File: config.mk
export PLATFORM = ihp-sg13g2
export DESIGN_NAME = mem_wb_stage_flat
export DESIGN_NICKNAME = d
export VERILOG_FILES = /design/src/rtl/mem_wb_stage_if.sv /design/src/rtl/mem_wb_stage.sv /design/src/flat_wrapper.sv
export SDC_FILE = /design/constraint.sdc
export NUM_CORES = 1
export LEC_CHECK = 0
export BUFFER_PORTS_ARGS = -buffer_cell sg13g2_buf_2
export CAP_MARGIN = 10
export CORE_UTILIZATION = 61
export CTS_BUF_LIST = sg13g2_buf_2
export CTS_CLUSTER_DIAMETER = 50
export CTS_CLUSTER_SIZE = 6
export DETAILED_ROUTE_END_ITERATION = 16
export PLACE_DENSITY = 0.95
export SYNTH_ARGS = -nofsm -noshare
export SYNTH_HDL_FRONTEND = slang
export SYNTH_SLANG_ARGS = --single-unit
File: constraint.sdc
create_clock -name clk -period 4.6 [get_ports clk]
set_clock_uncertainty 0.2 [all_clocks]
set_input_delay 0.46 -clock clk [delete_from_list [all_inputs] [get_ports clk]]
set_output_delay 0.46 -clock clk [all_outputs]
set_load 0.005 [all_outputs]
File: src/rtl/mem_wb_stage_if.sv
// MEM -> WB stage bus: memory-stage results in, writeback bus out.
// Optional WB_INSTRET_EN adds the 64-bit retired-instruction count.
interface mem_wb_stage_if #(
  parameter int unsigned DATA_WIDTH = 32,
  parameter int unsigned ADDR_WIDTH = 5
);
  logic                  M_Stall;
  logic                  M_Flush;
  logic                  M_Valid;
  logic [ADDR_WIDTH-1:0] M_Rd;
  logic                  M_RegWrite;
  logic [1:0]            M_ResultSrc;
  logic [2:0]            M_Funct3;
  logic [DATA_WIDTH-1:0] M_ALUResult;
  logic [DATA_WIDTH-1:0] M_ReadData;
  logic [DATA_WIDTH-1:0] M_PCPlus4;

  logic                  W_Valid;
  logic [ADDR_WIDTH-1:0] W_Rd;
  logic                  W_RegWrite;
  logic [DATA_WIDTH-1:0] W_Result;
`ifdef WB_INSTRET_EN
  logic [63:0]           W_Instret;
`endif

  // Driver of the MEM side (pipeline / testbench).
  modport master (
    output M_Stall, M_Flush, M_Valid, M_Rd, M_RegWrite, M_ResultSrc, M_Funct3,
    output M_ALUResult, M_ReadData, M_PCPlus4,
`ifdef WB_INSTRET_EN
    input  W_Instret,
`endif
    input  W_Valid, W_Rd, W_RegWrite, W_Result
  );

  // The MEM/WB stage itself.
  modport slave (
    input  M_Stall, M_Flush, M_Valid, M_Rd, M_RegWrite, M_ResultSrc, M_Funct3,
    input  M_ALUResult, M_ReadData, M_PCPlus4,
`ifdef WB_INSTRET_EN
    output W_Instret,
`endif
    output W_Valid, W_Rd, W_RegWrite, W_Result
  );
endinterface

File: src/rtl/mem_wb_stage.sv
// MEM/WB pipeline register plus writeback result logic (load extract/extend, result mux).
// Optional feature macro: WB_INSTRET_EN adds a 64-bit retired-instruction counter.
module mem_wb_stage #(
  parameter int unsigned DATA_WIDTH = 32,
  parameter int unsigned ADDR_WIDTH = 5
) (
  input logic            clk,
  input logic            reset,
  mem_wb_stage_if.slave  bus
);

  logic                  valid_q;
  logic [ADDR_WIDTH-1:0] rd_q;
  logic                  reg_write_q;
  logic [1:0]            result_src_q;
  logic [2:0]            funct3_q;
  logic [DATA_WIDTH-1:0] alu_q;
  logic [DATA_WIDTH-1:0] rdata_q;
  logic [DATA_WIDTH-1:0] pc4_q;

  // Stage register: flush beats stall, stall holds, otherwise capture.
  always_ff @(posedge clk or posedge reset) begin
    if (reset) begin
      valid_q      <= 1'b0;
      rd_q         <= '0;
      reg_write_q  <= 1'b0;
      result_src_q <= 2'b00;
      funct3_q     <= 3'b000;
      alu_q        <= '0;
      rdata_q      <= '0;
      pc4_q        <= '0;
    end else if (bus.M_Flush) begin
      valid_q      <= 1'b0;
      rd_q         <= '0;
      reg_write_q  <= 1'b0;
      result_src_q <= 2'b00;
      funct3_q     <= 3'b000;
      alu_q        <= '0;
      rdata_q      <= '0;
      pc4_q        <= '0;
    end else if (!bus.M_Stall) begin
      valid_q      <= bus.M_Valid;
      rd_q         <= bus.M_Rd;
      reg_write_q  <= bus.M_RegWrite;
      result_src_q <= bus.M_ResultSrc;
      funct3_q     <= bus.M_Funct3;
      alu_q        <= bus.M_ALUResult;
      rdata_q      <= bus.M_ReadData;
      pc4_q        <= bus.M_PCPlus4;
    end
  end

  logic [7:0]            load_byte;
  logic [15:0]           load_half;
  logic [DATA_WIDTH-1:0] load_ext;
  logic [DATA_WIDTH-1:0] result;

  // Load lane select and extension, then the final result mux.
  always_comb begin
    load_byte = 8'h00;
    load_half = 16'h0000;
    load_ext  = rdata_q;
    result    = alu_q;

    unique case (alu_q[1:0])
      2'd0: load_byte = rdata_q[7:0];
      2'd1: load_byte = rdata_q[15:8];
      2'd2: load_byte = rdata_q[23:16];
      2'd3: load_byte = rdata_q[31:24];
    endcase
    // Halfword lane picks on off[1] only; misaligned off[0] is ignored.
    load_half = alu_q[1] ? rdata_q[31:16] : rdata_q[15:0];

    case (funct3_q)
      3'b000:  load_ext = {{(DATA_WIDTH-8){load_byte[7]}}, load_byte};
      3'b100:  load_ext = {{(DATA_WIDTH-8){1'b0}}, load_byte};
      3'b001:  load_ext = {{(DATA_WIDTH-16){load_half[15]}}, load_half};
      3'b101:  load_ext = {{(DATA_WIDTH-16){1'b0}}, load_half};
      default: load_ext = rdata_q;
    endcase

    unique case (result_src_q)
      2'b01:   result = load_ext;
      2'b10:   result = pc4_q;
      default: result = alu_q;
    endcase
  end

  assign bus.W_Valid    = valid_q;
  assign bus.W_Rd       = rd_q;
  assign bus.W_RegWrite = reg_write_q & valid_q & (rd_q != '0);
  assign bus.W_Result   = result;

`ifdef WB_INSTRET_EN
  logic [63:0] instret_q;

  // Count when a valid instruction leaves WB; a flush also moves it out even under stall.
  always_ff @(posedge clk or posedge reset) begin
    if (reset) begin
      instret_q <= 64'd0;
    end else if (valid_q && (bus.M_Flush || !bus.M_Stall)) begin
      instret_q <= instret_q + 64'd1;
    end
  end

  assign bus.W_Instret = instret_q;
`endif

endmodule

File: src/flat_wrapper.sv
// flat-port wrapper written by rule: the top's interface ports become plain ports
module mem_wb_stage_flat 
#(
  parameter int unsigned DATA_WIDTH = 32,
  parameter int unsigned ADDR_WIDTH = 5
)
  (clk, reset, bus_M_Stall, bus_M_Flush, bus_M_Valid, bus_M_Rd, bus_M_RegWrite, bus_M_ResultSrc, bus_M_Funct3, bus_M_ALUResult, bus_M_ReadData, bus_M_PCPlus4, bus_W_Valid, bus_W_Rd, bus_W_RegWrite, bus_W_Result);
  mem_wb_stage_if #(.DATA_WIDTH(DATA_WIDTH), .ADDR_WIDTH(ADDR_WIDTH)) bus_i ();
  input logic clk;
  input logic reset;
  input wire logic [$bits(bus_i.M_Stall)-1:0] bus_M_Stall;
  input wire logic [$bits(bus_i.M_Flush)-1:0] bus_M_Flush;
  input wire logic [$bits(bus_i.M_Valid)-1:0] bus_M_Valid;
  input wire logic [$bits(bus_i.M_Rd)-1:0] bus_M_Rd;
  input wire logic [$bits(bus_i.M_RegWrite)-1:0] bus_M_RegWrite;
  input wire logic [$bits(bus_i.M_ResultSrc)-1:0] bus_M_ResultSrc;
  input wire logic [$bits(bus_i.M_Funct3)-1:0] bus_M_Funct3;
  input wire logic [$bits(bus_i.M_ALUResult)-1:0] bus_M_ALUResult;
  input wire logic [$bits(bus_i.M_ReadData)-1:0] bus_M_ReadData;
  input wire logic [$bits(bus_i.M_PCPlus4)-1:0] bus_M_PCPlus4;
  output wire logic [$bits(bus_i.W_Valid)-1:0] bus_W_Valid;
  output wire logic [$bits(bus_i.W_Rd)-1:0] bus_W_Rd;
  output wire logic [$bits(bus_i.W_RegWrite)-1:0] bus_W_RegWrite;
  output wire logic [$bits(bus_i.W_Result)-1:0] bus_W_Result;
  assign bus_i.M_Stall = bus_M_Stall;
  assign bus_i.M_Flush = bus_M_Flush;
  assign bus_i.M_Valid = bus_M_Valid;
  assign bus_i.M_Rd = bus_M_Rd;
  assign bus_i.M_RegWrite = bus_M_RegWrite;
  assign bus_i.M_ResultSrc = bus_M_ResultSrc;
  assign bus_i.M_Funct3 = bus_M_Funct3;
  assign bus_i.M_ALUResult = bus_M_ALUResult;
  assign bus_i.M_ReadData = bus_M_ReadData;
  assign bus_i.M_PCPlus4 = bus_M_PCPlus4;
  assign bus_W_Valid = bus_i.W_Valid;
  assign bus_W_Rd = bus_i.W_Rd;
  assign bus_W_RegWrite = bus_i.W_RegWrite;
  assign bus_W_Result = bus_i.W_Result;
  mem_wb_stage #(.DATA_WIDTH(DATA_WIDTH), .ADDR_WIDTH(ADDR_WIDTH)) u_core (.clk(clk), .reset(reset), .bus(bus_i));
endmodule
==> results of run 1 <==
state kept, by name (all words and copies together) (netlist names):
signal / flops
u_core.alu_q: 32
u_core.pc4_q: 32
u_core.rdata_q: 32
u_core.bus.W_Rd: 5
u_core.funct3_q: 3
u_core.result_src_q: 2
u_core.bus.W_Valid: 1
u_core.reg_write_q: 1
power by group through the flow:
stage          clock network (uW)  registers [uW]  logic (uW)
6_report                      274            1330         250
5_1_grt                       310            1330         274
4_1_cts                       276            1330         245
3_5_place_dp                    0            1360         244
3_3_place_gp                    0            1360         237
2_1_floorplan                   0            1360         156
per-layer routing:
layer	share of wire	global-route usage	wire [microns]
Metal5	0.00026	0	7
Metal4	0.058	0.00522	1540
Metal3	0.45	0.185	11900
Metal2	0.49	0.291	13100
timing repair:
action | in CTS | in global routing
hold endpoints to repair | 0 | 4
hold buffers | 0 | 4
setup buffers | 0 | 0
how the worst min path moves through the flow:
| stage | from | to | slack, ps | cells past startpoint |
|---|---|---|---|---|
| 2_1_floorplan | u_core.pc4_q[16]$_DFFE_PP0P_ | u_core.pc4_q[16]$_DFFE_PP0P_ | 70 | 2 |
| 3_3_place_gp | u_core.pc4_q[4]$_DFFE_PP0P_ | u_core.pc4_q[4]$_DFFE_PP0P_ | 80 | 2 |
| 3_5_place_dp | u_core.pc4_q[0]$_DFFE_PP0P_ | u_core.pc4_q[0]$_DFFE_PP0P_ | 90 | 2 |
| 4_1_cts | bus_M_ALUResult[30] | u_core.alu_q[30]$_DFFE_PP0P_ | 50 | 3 |
| 5_1_grt | bus_M_PCPlus4[22] | u_core.pc4_q[22]$_DFFE_PP0P_ | 1 | 3 |
| 6_report | bus_M_PCPlus4[22] | u_core.pc4_q[22]$_DFFE_PP0P_ | 70 | 3 |
cells in the final DEF (no fill, tap or decap), drive strengths merged, types with 4 or more instances in the layout:
master,instances
nor2,9
buf,279
nand4,10
nand3,32
mux2,18
nand3b,16
dfrbpq,108
a21o,17
o21ai,45
a21oi,138
nand2,149
nor2b,30
dlygate4sd3,4
and2,16
nand2b,118
a22oi,11
inv,15
per-stage QoR:
step,std cells,hold WS [ps]
2_1_floorplan,807,70.9
5_1_grt,1019,1.05
6_report,1019,68.0
4_1_cts,1015,49.0
3_5_place_dp,994,89.3
3_3_place_gp,994,82.3
cells by family after synthesis:
logic type,count (synthesis)
flops,108
buf+inv,86
mux,18
compound gates,212
simple gates,383
final cells by class:
type / instances / area, sq um
inverter: 11 / 59.9
timing repair buffer: 266 / 2240
multi-input combinational: 613 / 5650
clock buffer: 17 / 154
fill: 922 / 5460
sequential: 108 / 5290
clock inverter: 4 / 21.8
critical path, stage by stage, from the launching register on:
cell and delay, ps:
dfrbpq_1 250, buf_1 180, mux2_2 220, nand3b_1 70
a21o_1 120, buf_1 200, buf_1 260, nand2_1 110
buf_2 100
==> flow_metrics.env, run 1 <==
export IMPL_ioPinCount=151
export IMPL_dp_hpwl_microns=21300
export IMPL_power_switching_uw=355
export IMPL_drt_initial_drc_count=436
export IMPL_grt_max_degree=17
export IMPL_ir_drop_v=0.00224
export IMPL_tightest_slew_ps=371
export IMPL_hold_viol=0
export IMPL_area_growth_pct=13.9
export IMPL_syn_num_nets=919
export IMPL_grt_overflow=0
export IMPL_start_util=0.624
export IMPL_synth_cell_area_sq_um=11800
export IMPL_avgViaCountPerCell=6.23
export IMPL_ys_seq_area_frac=0.449
export IMPL_reg2reg_from="u_core.result_src_q[1]$_DFFE_PP0P_"
export IMPL_finalMaxSlewViolations=0
export IMPL_ant_nets=0
export IMPL_avgSynthCellArea_sq_um=14.6
export IMPL_wire_per_inst_microns=26.1
export IMPL_pre_cts_ws_ps=2520
export IMPL_synth_common_cells="139 x nand2_1, 138 x a21oi_1, 118 x nand2b_1"
export IMPL_status="finished, violations left"
export IMPL_synthCells=807
export IMPL_maxCapViolations=0
export IMPL_cts_path_max_buffers=2
export IMPL_chipHeight_microns=174
export IMPL_drv_fanout=1
export IMPL_finalSetupViolCount=0
export IMPL_synthTopCellsByArea="dfrbpq_1 45%, a21oi_1 11%, nand2b_1 9.1%"
export IMPL_tap_cells=0
export IMPL_track_usage=0.117
export IMPL_r2r_cells=3
export IMPL_io_buffers=150
export IMPL_final_nets=1129
export IMPL_grt_pass1_vias=6208
export IMPL_synth_most_common_cell="nand2_1"
export IMPL_yosysTopAreaCell="dfrbpq_1"
export IMPL_p_total_uw=1860
export IMPL_yosysWarnings=1
export IMPL_final_setup_tns_ps=0
export IMPL_cp_start_kind="flop"
export IMPL_insertion_delay_ps=360
export IMPL_fin_area_sq_um=13400
export IMPL_clk_pin_slew_ps=90
export IMPL_p_clk_frac=0.147
export IMPL_insertedDiodeCount=0
export IMPL_dieWidth_microns=174
export IMPL_synth_compound_area_frac=0.171
export IMPL_route_detailed_drc=0
export IMPL_crit_fanout=8
export IMPL_finalWorstSetupSlack_ps=2060
export IMPL_synth_xor_area_frac=0
export IMPL_ys_types=28
export IMPL_fp_dieArea_sq_um=30300
export IMPL_r2r_slack_ps=3740
export IMPL_cp_required_ps=3940
export IMPL_cts_root_buf="buf_2"
export IMPL_wl_microns=26600
export IMPL_synthSimpleGateAreaFrac=0.281
export IMPL_violations="max-fanout violations"
export IMPL_pwr_share_comb=0.134
export IMPL_grt_pass1_wl_microns=40900
export IMPL_coreArea_sq_um=18900
export IMPL_dpl_cell_area_sq_um=13200
export IMPL_end_kind="primary output"
export IMPL_internal_power_uw=1500
export IMPL_hold_class="in -> reg"
export IMPL_cp_endpoint="bus_W_Result[22]"
export IMPL_htree_levels=4
export IMPL_crit_path_start="u_core.alu_q[1]$_DFFE_PP0P_"
export IMPL_switching_share=0.191
export IMPL_reg2reg_to="u_core.result_src_q[1]$_DFFE_PP0P_"
export IMPL_power_density_nw_per_um2=138
export IMPL_synth_top_flop_cell="dfrbpq_1"
export IMPL_synth_comb_area_leader="simple AND/OR/NAND/NOR gates"
export IMPL_antenna_found_initial=0
export IMPL_fin_crit_sh=0.552
export IMPL_arrival_ps=1880
export IMPL_vias=6348
export IMPL_yosys_area_top_type_share=0.449
export IMPL_drive_above_1_share=0.178
export IMPL_rsz0062_at_grt="false"
export IMPL_firstDrtPassIters=5
export IMPL_cts_buffers=17
export IMPL_fmaxAchievable_mhz=394
export IMPL_slew_headroom=0.852
export IMPL_gp_congestion=0.530
export IMPL_leakage_uw=0.409
export IMPL_post_route_util=0.711
export IMPL_clkSinkCount=108
export IMPL_muxShareOfSynthArea=0.0280
export IMPL_period_minus_slack_ps=2540
export IMPL_cts_tree="done"
export IMPL_synth_seq_cells=108
export IMPL_worstSetupPathType="reg -> out"
export IMPL_cts_resized=0
export IMPL_row_count=36
export IMPL_power_frac_seq=0.718
No activity file was read; power rests on OpenSTA's default activity.
==> run 2: changes to the inputs <==
--- a/config.mk
+++ b/config.mk
@@ -5,14 +5,15 @@
 export SDC_FILE = /design/constraint.sdc
 export NUM_CORES = 1
 export LEC_CHECK = 0
+export ABC_AREA = 1
 export BUFFER_PORTS_ARGS = -buffer_cell sg13g2_buf_2
 export CAP_MARGIN = 10
-export CORE_UTILIZATION = 61
+export CORE_UTILIZATION = 55
 export CTS_BUF_LIST = sg13g2_buf_2
 export CTS_CLUSTER_DIAMETER = 50
 export CTS_CLUSTER_SIZE = 6
 export DETAILED_ROUTE_END_ITERATION = 16
-export PLACE_DENSITY = 0.95
+export PLACE_DENSITY = 0.91
 export SYNTH_ARGS = -nofsm -noshare
 export SYNTH_HDL_FRONTEND = slang
 export SYNTH_SLANG_ARGS = --single-unit
==> constraint.sdc (replaced) <==
create_clock -name clk -period 2.55 [get_ports clk]
set_clock_uncertainty 0.2 [all_clocks]
set_input_delay 0.255 -clock clk [delete_from_list [all_inputs] [get_ports clk]]
set_output_delay 0.255 -clock clk [all_outputs]
set_load 0.005 [all_outputs]
==> run 2 against run 1 <==
  * The flow still finishes with violations (max-fanout violations)
  * Highest routed layer unchanged
  * Sequential share of layout area decreased by 0.35 points
  * Combinational power grew 93%
  * Die area fell by 4.1%
  * Total power grew 82%
  * Clock power is 74% higher
==> flow_metrics.env, run 2 <==
export IMPL_synth_seq_cells=108
export IMPL_synth_cell_area_sq_um=10100
export IMPL_dpl_cell_area_sq_um=11600
export IMPL_ir_drop_v=0.00908
export IMPL_htree_levels=4
export IMPL_route_detailed_drc=0
export IMPL_drt_initial_drc_count=609
export IMPL_crit_top_cell="buf_1"
export IMPL_synth_common_cells="186 x nand2_1, 124 x o21ai_1, 108 x dfrbpq_1, 108 x inv_1, 41 x a22oi_1"
export IMPL_synthTopCellsByArea="dfrbpq_1 52%, nand2_1 13%, o21ai_1 11%"
export IMPL_cp_start_kind="flop"
export IMPL_clk_pin_slew_ps=80
export IMPL_chipHeight_microns=170
export IMPL_hold_viol=0
export IMPL_crit_fanout=8
export IMPL_avgViaCountPerCell=6.01
export IMPL_synthSimpleGateAreaFrac=0.208
export IMPL_cts_setup_buffers=0
export IMPL_yosysTopAreaCell="dfrbpq_1"
export IMPL_maxCapViolations=0
export IMPL_tightest_slew_ps=439
export IMPL_multiInputGateArea_sq_um=3730
export IMPL_tap_cells=0
export IMPL_drive_above_1_share=0.204
export IMPL_power_density_nw_per_um2=249
export IMPL_arrival_ps=1720
export IMPL_worstPathBufferInverterCount=4
export IMPL_gp_congestion=0.563
export IMPL_dieWidth_microns=170
export IMPL_fin_area_sq_um=13500
export IMPL_final_common_cell="nand2_1"
export IMPL_row_count=35
export IMPL_synth_compound_area_frac=0.162
export IMPL_syn_num_nets=809
export IMPL_synth_xor_area_frac=0
export IMPL_cts_buffers=17
export IMPL_grt_max_degree=17
export IMPL_rsz0062_at_grt="false"
export IMPL_drv_fanout=1
export IMPL_insertion_delay_ps=340
export IMPL_fmaxAchievable_mhz=460
export IMPL_path_delay_family="simple AND/OR/NAND/NOR gates"
export IMPL_cts_root_buf="buf_2"
export IMPL_avgSynthCellArea_sq_um=14.5
export IMPL_slowest_delay_ps=280
export IMPL_cts_resized=0
export IMPL_slowest_stage="nor2_1"
export IMPL_pre_cts_ws_ps=795
export IMPL_final_setup_tns_ps=0
export IMPL_yosys_area_top_type_share=0.525
export IMPL_antenna_found_initial=0
export IMPL_vias=6087
export IMPL_final_cell_mix="186 x nand2_1, 169 x buf_2, 124 x o21ai_1"
export IMPL_worstSetupPathType="reg -> out"
export IMPL_period_minus_slack_ps=2170
export IMPL_final_nets=1123
export IMPL_muxShareOfSynthArea=0
export IMPL_register_area_sq_um=5290
export IMPL_grt_pass1_vias=5980
export IMPL_slew_headroom=0.825
export IMPL_grt_overflow=0
export IMPL_p_total_uw=3370
export IMPL_ys_types=20
export IMPL_cp_required_ps=2100
export IMPL_cts_path_max_buffers=2
export IMPL_reg_top3="u_core.alu_q (32), u_core.pc4_q (32), u_core.rdata_q (32)"
export IMPL_cp_cell_sequence="inv_1 -> nor2_1 -> nor2_2 -> buf_1 -> buf_1 -> a22oi_1 -> nand2_2 -> buf_2"
export IMPL_coreArea_sq_um=17800
export IMPL_leakage_uw=0.383
export IMPL_synth_most_common_cell="nand2_1"
export IMPL_clkSinkCount=108
export IMPL_area_growth_pct=34.3
export IMPL_end_kind="primary output"
export IMPL_finalSetupViolCount=0
export IMPL_firstDrtPassIters=5
export IMPL_hold_class="in -> reg"
export IMPL_ioPinCount=151
export IMPL_wire_per_inst_microns=26.9
export IMPL_yosysWarnings=1
export IMPL_synth_top_flop_cell="dfrbpq_1"
export IMPL_start_util=0.565
export IMPL_synth_comb_area_leader="simple AND/OR/NAND/NOR gates"
export IMPL_fin_crit_sh=0.852
export IMPL_hold_ws_ps=36.3
export IMPL_track_usage=0.128
export IMPL_grt_pass1_wl_microns=41600
export IMPL_violations="max-fanout violations"
export IMPL_status="finished, violations left"
export IMPL_insertedDiodeCount=0
export IMPL_nFillCells=723
export IMPL_ys_seq_area_frac=0.525
export IMPL_wl_microns=27200
export IMPL_finalWorstSetupSlack_ps=378
export IMPL_finalMaxSlewViolations=0
export IMPL_ant_nets=0
export IMPL_io_buffers=150
export IMPL_cts_tree="done"
export IMPL_fp_dieArea_sq_um=29000
export IMPL_dp_hpwl_microns=18900
export IMPL_synthCells=697
## run 2: changes by cell type after synthesis, sizes merged, moves of 9 or more
cell,before,now
nand2,149,217
nand2b,118,7
a21o,17,0
nand4,10,0
nand3b,16,0
a22oi,11,41
o21ai,45,124
and2,16,1
buf,75,44
a21oi,138,7
mux2,18,0
inv,11,111
nand3,32,23
nor2b,30,1
## run 2: cell families after synthesis
logic type | Yosys count
buf+inv | 155
flops | 108
compound gates | 172
simple gates | 262
## run 2: what timing repair did
item / in CTS / in global routing
endpoints found under the setup margin: 0 / 0
endpoints found under the hold margin: 108 / 1
hold buffers: 108 / 1
## run 2: cell type report
| cell class | instances | area share |
|---|---|---|
| flip-flops and latches | 108 | 0.391 |
| multi-input cells | 434 | 0.275 |
| repair buffers | 339 | 0.275 |
| inverters | 111 | 0.0456 |
| clock buffers | 17 | 0.0114 |
| clock inverters | 4 | 0.00161 |
## run 2: through the flow
step	cells	util
floorplan	697	-
global placement	883	0.649
detailed placement	883	0.649
CTS	1012	0.758
global route	1013	0.759
finish	1013	0.759
## run 2: where the power goes
| part | internal [uW] | switching [uW] | total, uW |
|---|---|---|---|
| sequential | 2370 | 40.4 | 2410 |
| combinational | 238 | 245 | 483 |
| clock | 136 | 342 | 478 |
## run 2: path summary, 6_finish.rpt
check	slack (ps)	depth (start not counted)	from	end
setup / recovery	380	8	u_core.result_src_q[0]$_DFFE_PP0P_	bus_W_Result[26]
hold / removal	40	3	bus_M_Stall	u_core.alu_q[28]$_DFFE_PP0P_
setup reg to reg	1640	3	u_core.alu_q[1]$_DFFE_PP0P_	u_core.alu_q[1]$_DFFE_PP0P_
hold reg to reg	110	2	u_core.alu_q[20]$_DFFE_PP0P_	u_core.alu_q[20]$_DFFE_PP0P_
max in group asynchronous	1200	5	reset	u_core.bus.W_Valid$_DFFE_PP0P_
min in group asynchronous	410	3	reset	u_core.alu_q[22]$_DFFE_PP0P_
## run 2: tightest hold or removal path, stage by stage
cell	delay [ps]
buf_2	60
nand2b_1	150
o21ai_1	80
## run 2: per-layer routing
metal / part of all wire / routed length (microns) / up-vias / GRT usage
Metal5: 0.0011 / 29 / - / 0
Metal1: - / - / 2930 / -
Metal4: 0.092 / 2500 / 10 / 0.0181
Metal2: 0.50 / 13700 / 2801 / 0.332
Metal3: 0.40 / 11000 / 346 / 0.179
==> run 3: changes to the inputs <==
--- a/config.mk
+++ b/config.mk
@@ -5,15 +5,16 @@
 export SDC_FILE = /design/constraint.sdc
 export NUM_CORES = 1
 export LEC_CHECK = 0
-export ABC_AREA = 1
 export BUFFER_PORTS_ARGS = -buffer_cell sg13g2_buf_2
 export CAP_MARGIN = 10
-export CORE_UTILIZATION = 55
+export CORE_UTILIZATION = 57
 export CTS_BUF_LIST = sg13g2_buf_2
 export CTS_CLUSTER_DIAMETER = 50
 export CTS_CLUSTER_SIZE = 6
 export DETAILED_ROUTE_END_ITERATION = 16
-export PLACE_DENSITY = 0.91
+export GPL_ROUTABILITY_DRIVEN = 0
+export PLACE_DENSITY = 0.92
+export SLEW_MARGIN = 5
 export SYNTH_ARGS = -nofsm -noshare
 export SYNTH_HDL_FRONTEND = slang
 export SYNTH_SLANG_ARGS = --single-unit
==> run 3 against run 2 <==
  * The flow still finishes with violations (max-fanout violations)
  * Critical path depth did not move
  * Design area rose by 12%
  * Clock power rose by 6.5%
  * Largest power group unchanged
  * First-iteration DRC count fell by 9.4%
==> flow_metrics.env, run 3 (synthesized netlist as in run 1, its figures left out) <==
export IMPL_rsz0062_at_grt="false"
export IMPL_wl_microns=31000
export IMPL_end_kind="primary output"
export IMPL_leakage_uw=0.424
export IMPL_ioPinCount=151
export IMPL_coreArea_sq_um=20000
export IMPL_grt_pass1_wl_microns=46900
export IMPL_cp_start_kind="flop"
export IMPL_cp_endpoint="bus_W_Result[25]"
export IMPL_crit_top_cell="buf_1"
export IMPL_drt_initial_drc_count=552
export IMPL_start_util=0.589
export IMPL_clk_pin_slew_ps=90
export IMPL_reg2reg_to="u_core.alu_q[15]$_DFFE_PP0P_"
export IMPL_ant_nets=0
export IMPL_crit_fanout=6
export IMPL_cp_cell_sequence="buf_1 -> buf_1 -> buf_1 -> buf_1 -> mux2_1 -> o21ai_1 -> nand2_2 -> buf_2"
export IMPL_power_density_nw_per_um2=230
export IMPL_dp_hpwl_microns=21600
export IMPL_hold_class="in -> reg"
export IMPL_hold_viol=0
export IMPL_drv_fanout=1
export IMPL_cts_buffers=17
export IMPL_cts_path_max_buffers=2
export IMPL_antenna_found_initial=0
export IMPL_cts_setup_buffers=0
export IMPL_maxCapViolations=0
export IMPL_fmaxAchievable_mhz=459
export IMPL_r2r_slack_ps=1490
export IMPL_final_nets=1236
export IMPL_insertion_delay_ps=350
export IMPL_final_cell_mix="169 x buf_2, 139 x nand2_1, 138 x a21oi_1"
export IMPL_ir_drop_v=0.00749
export IMPL_slowest_delay_ps=260
export IMPL_period_minus_slack_ps=2180
export IMPL_drive_above_1_share=0.163
export IMPL_fp_dieArea_sq_um=32000
export IMPL_tap_cells=0
export IMPL_grt_max_degree=17
export IMPL_dieWidth_microns=179
export IMPL_fin_crit_sh=0.855
export IMPL_dpl_cell_area_sq_um=13200
export IMPL_violations="max-fanout violations"
export IMPL_firstDrtPassIters=5
export IMPL_worstSetupPathType="reg -> out"
export IMPL_slowest_stage="dfrbpq_1"
export IMPL_insertedDiodeCount=0
export IMPL_crit_path_start="u_core.result_src_q[1]$_DFFE_PP0P_"
export IMPL_fin_area_sq_um=15200
export IMPL_reg_top3="u_core.alu_q (32), u_core.pc4_q (32), u_core.rdata_q (32)"
export IMPL_cts_tree="done"
export IMPL_grt_overflow=0
export IMPL_area_growth_pct=28.6
export IMPL_final_common_cell="buf_2"
export IMPL_grt_pass1_vias=6828
export IMPL_finalMaxSlewViolations=0
export IMPL_wire_per_inst_microns=27.5
export IMPL_arrival_ps=1730
export IMPL_clkSinkCount=108
export IMPL_reg2reg_from="u_core.alu_q[15]$_DFFE_PP0P_"
export IMPL_tightest_slew_ps=423
export IMPL_io_buffers=150
export IMPL_cts_root_buf="buf_2"
export IMPL_slew_headroom=0.831
export IMPL_finalSetupViolCount=0
export IMPL_row_count=37
export IMPL_r2r_cells=3
export IMPL_status="finished, violations left"
export IMPL_track_usage=0.130
export IMPL_vias=7054
export IMPL_chipHeight_microns=179
export IMPL_htree_levels=4
export IMPL_final_setup_tns_ps=0
export IMPL_avgViaCountPerCell=6.26
export IMPL_cp_required_ps=2100
export IMPL_route_detailed_drc=0
[run 3: cell count changes in the layout (fill, tap and decap cells not counted), moves of 30 or more]
cell and change:
a21oi_1 +131, a22oi_1 -30, buf_1 +33, inv_1 -97, nand2_1 -47, nand2b_1 +111
o21ai_1 -79
[run 3: area by class of cell]
type	count	area (sq um)
multi-input combinational	613	5650
sequential	108	5290
fill	839	4850
timing repair buffer	373	3980
clock buffer	17	154
inverter	11	59.9
clock inverter	4	21.8
[run 3: worst max-delay path: cells and delay by family (launching register included)]
kind / cells / cell delay [ps]
AOI/OAI and AO/OA: 1 / 110
buffers and inverters: 5 / 750
and+or+nand+nor: 1 / 70
muxes: 1 / 190
DFF: 1 / 260
[run 3: per-stage QoR]
stage                util  power [uW]  setup WS [ps]  std cells  hold slack, ps
CTS                 0.758        3450            402       1126            28.4
global route        0.758        3580            211       1126            29.3
detailed placement  0.660        2900            811        996            88.1
finish              0.758        3480            370       1126            52.8
global placement    0.660        2890            864        996            80.3
floorplan               -        2730           31.9        807            70.9
[run 3: per-layer routing]
metal	global-route usage	wire, microns
Metal2	0.341	15700
Metal3	0.181	12500
Metal4	0.0156	2750
Metal5	0	32
[run 3: worst min path at each step]
stage                                       startpoint                            to  cells after the start
after floorplan           u_core.pc4_q[16]$_DFFE_PP0P_  u_core.pc4_q[16]$_DFFE_PP0P_                      2
after global placement     u_core.pc4_q[1]$_DFFE_PP0P_   u_core.pc4_q[1]$_DFFE_PP0P_                      2
after detailed placement   u_core.pc4_q[2]$_DFFE_PP0P_   u_core.pc4_q[2]$_DFFE_PP0P_                      2
after CTS                                  bus_M_Stall  u_core.pc4_q[15]$_DFFE_PP0P_                      4
after global routing                       bus_M_Stall   u_core.pc4_q[1]$_DFFE_PP0P_                      4
final                                      bus_M_Stall   u_core.pc4_q[2]$_DFFE_PP0P_                      4
[run 3: power breakdown]
part	internal, uW	switching (uW)
sequential	2360	50.6
clock	136	372
combinational	303	260
[run 3: repair_timing]
item	CTS	global route
gates resized for setup	0	0
endpoints found under the setup margin	0	0
endpoints found under the hold margin	108	0
hold buffers	109	0
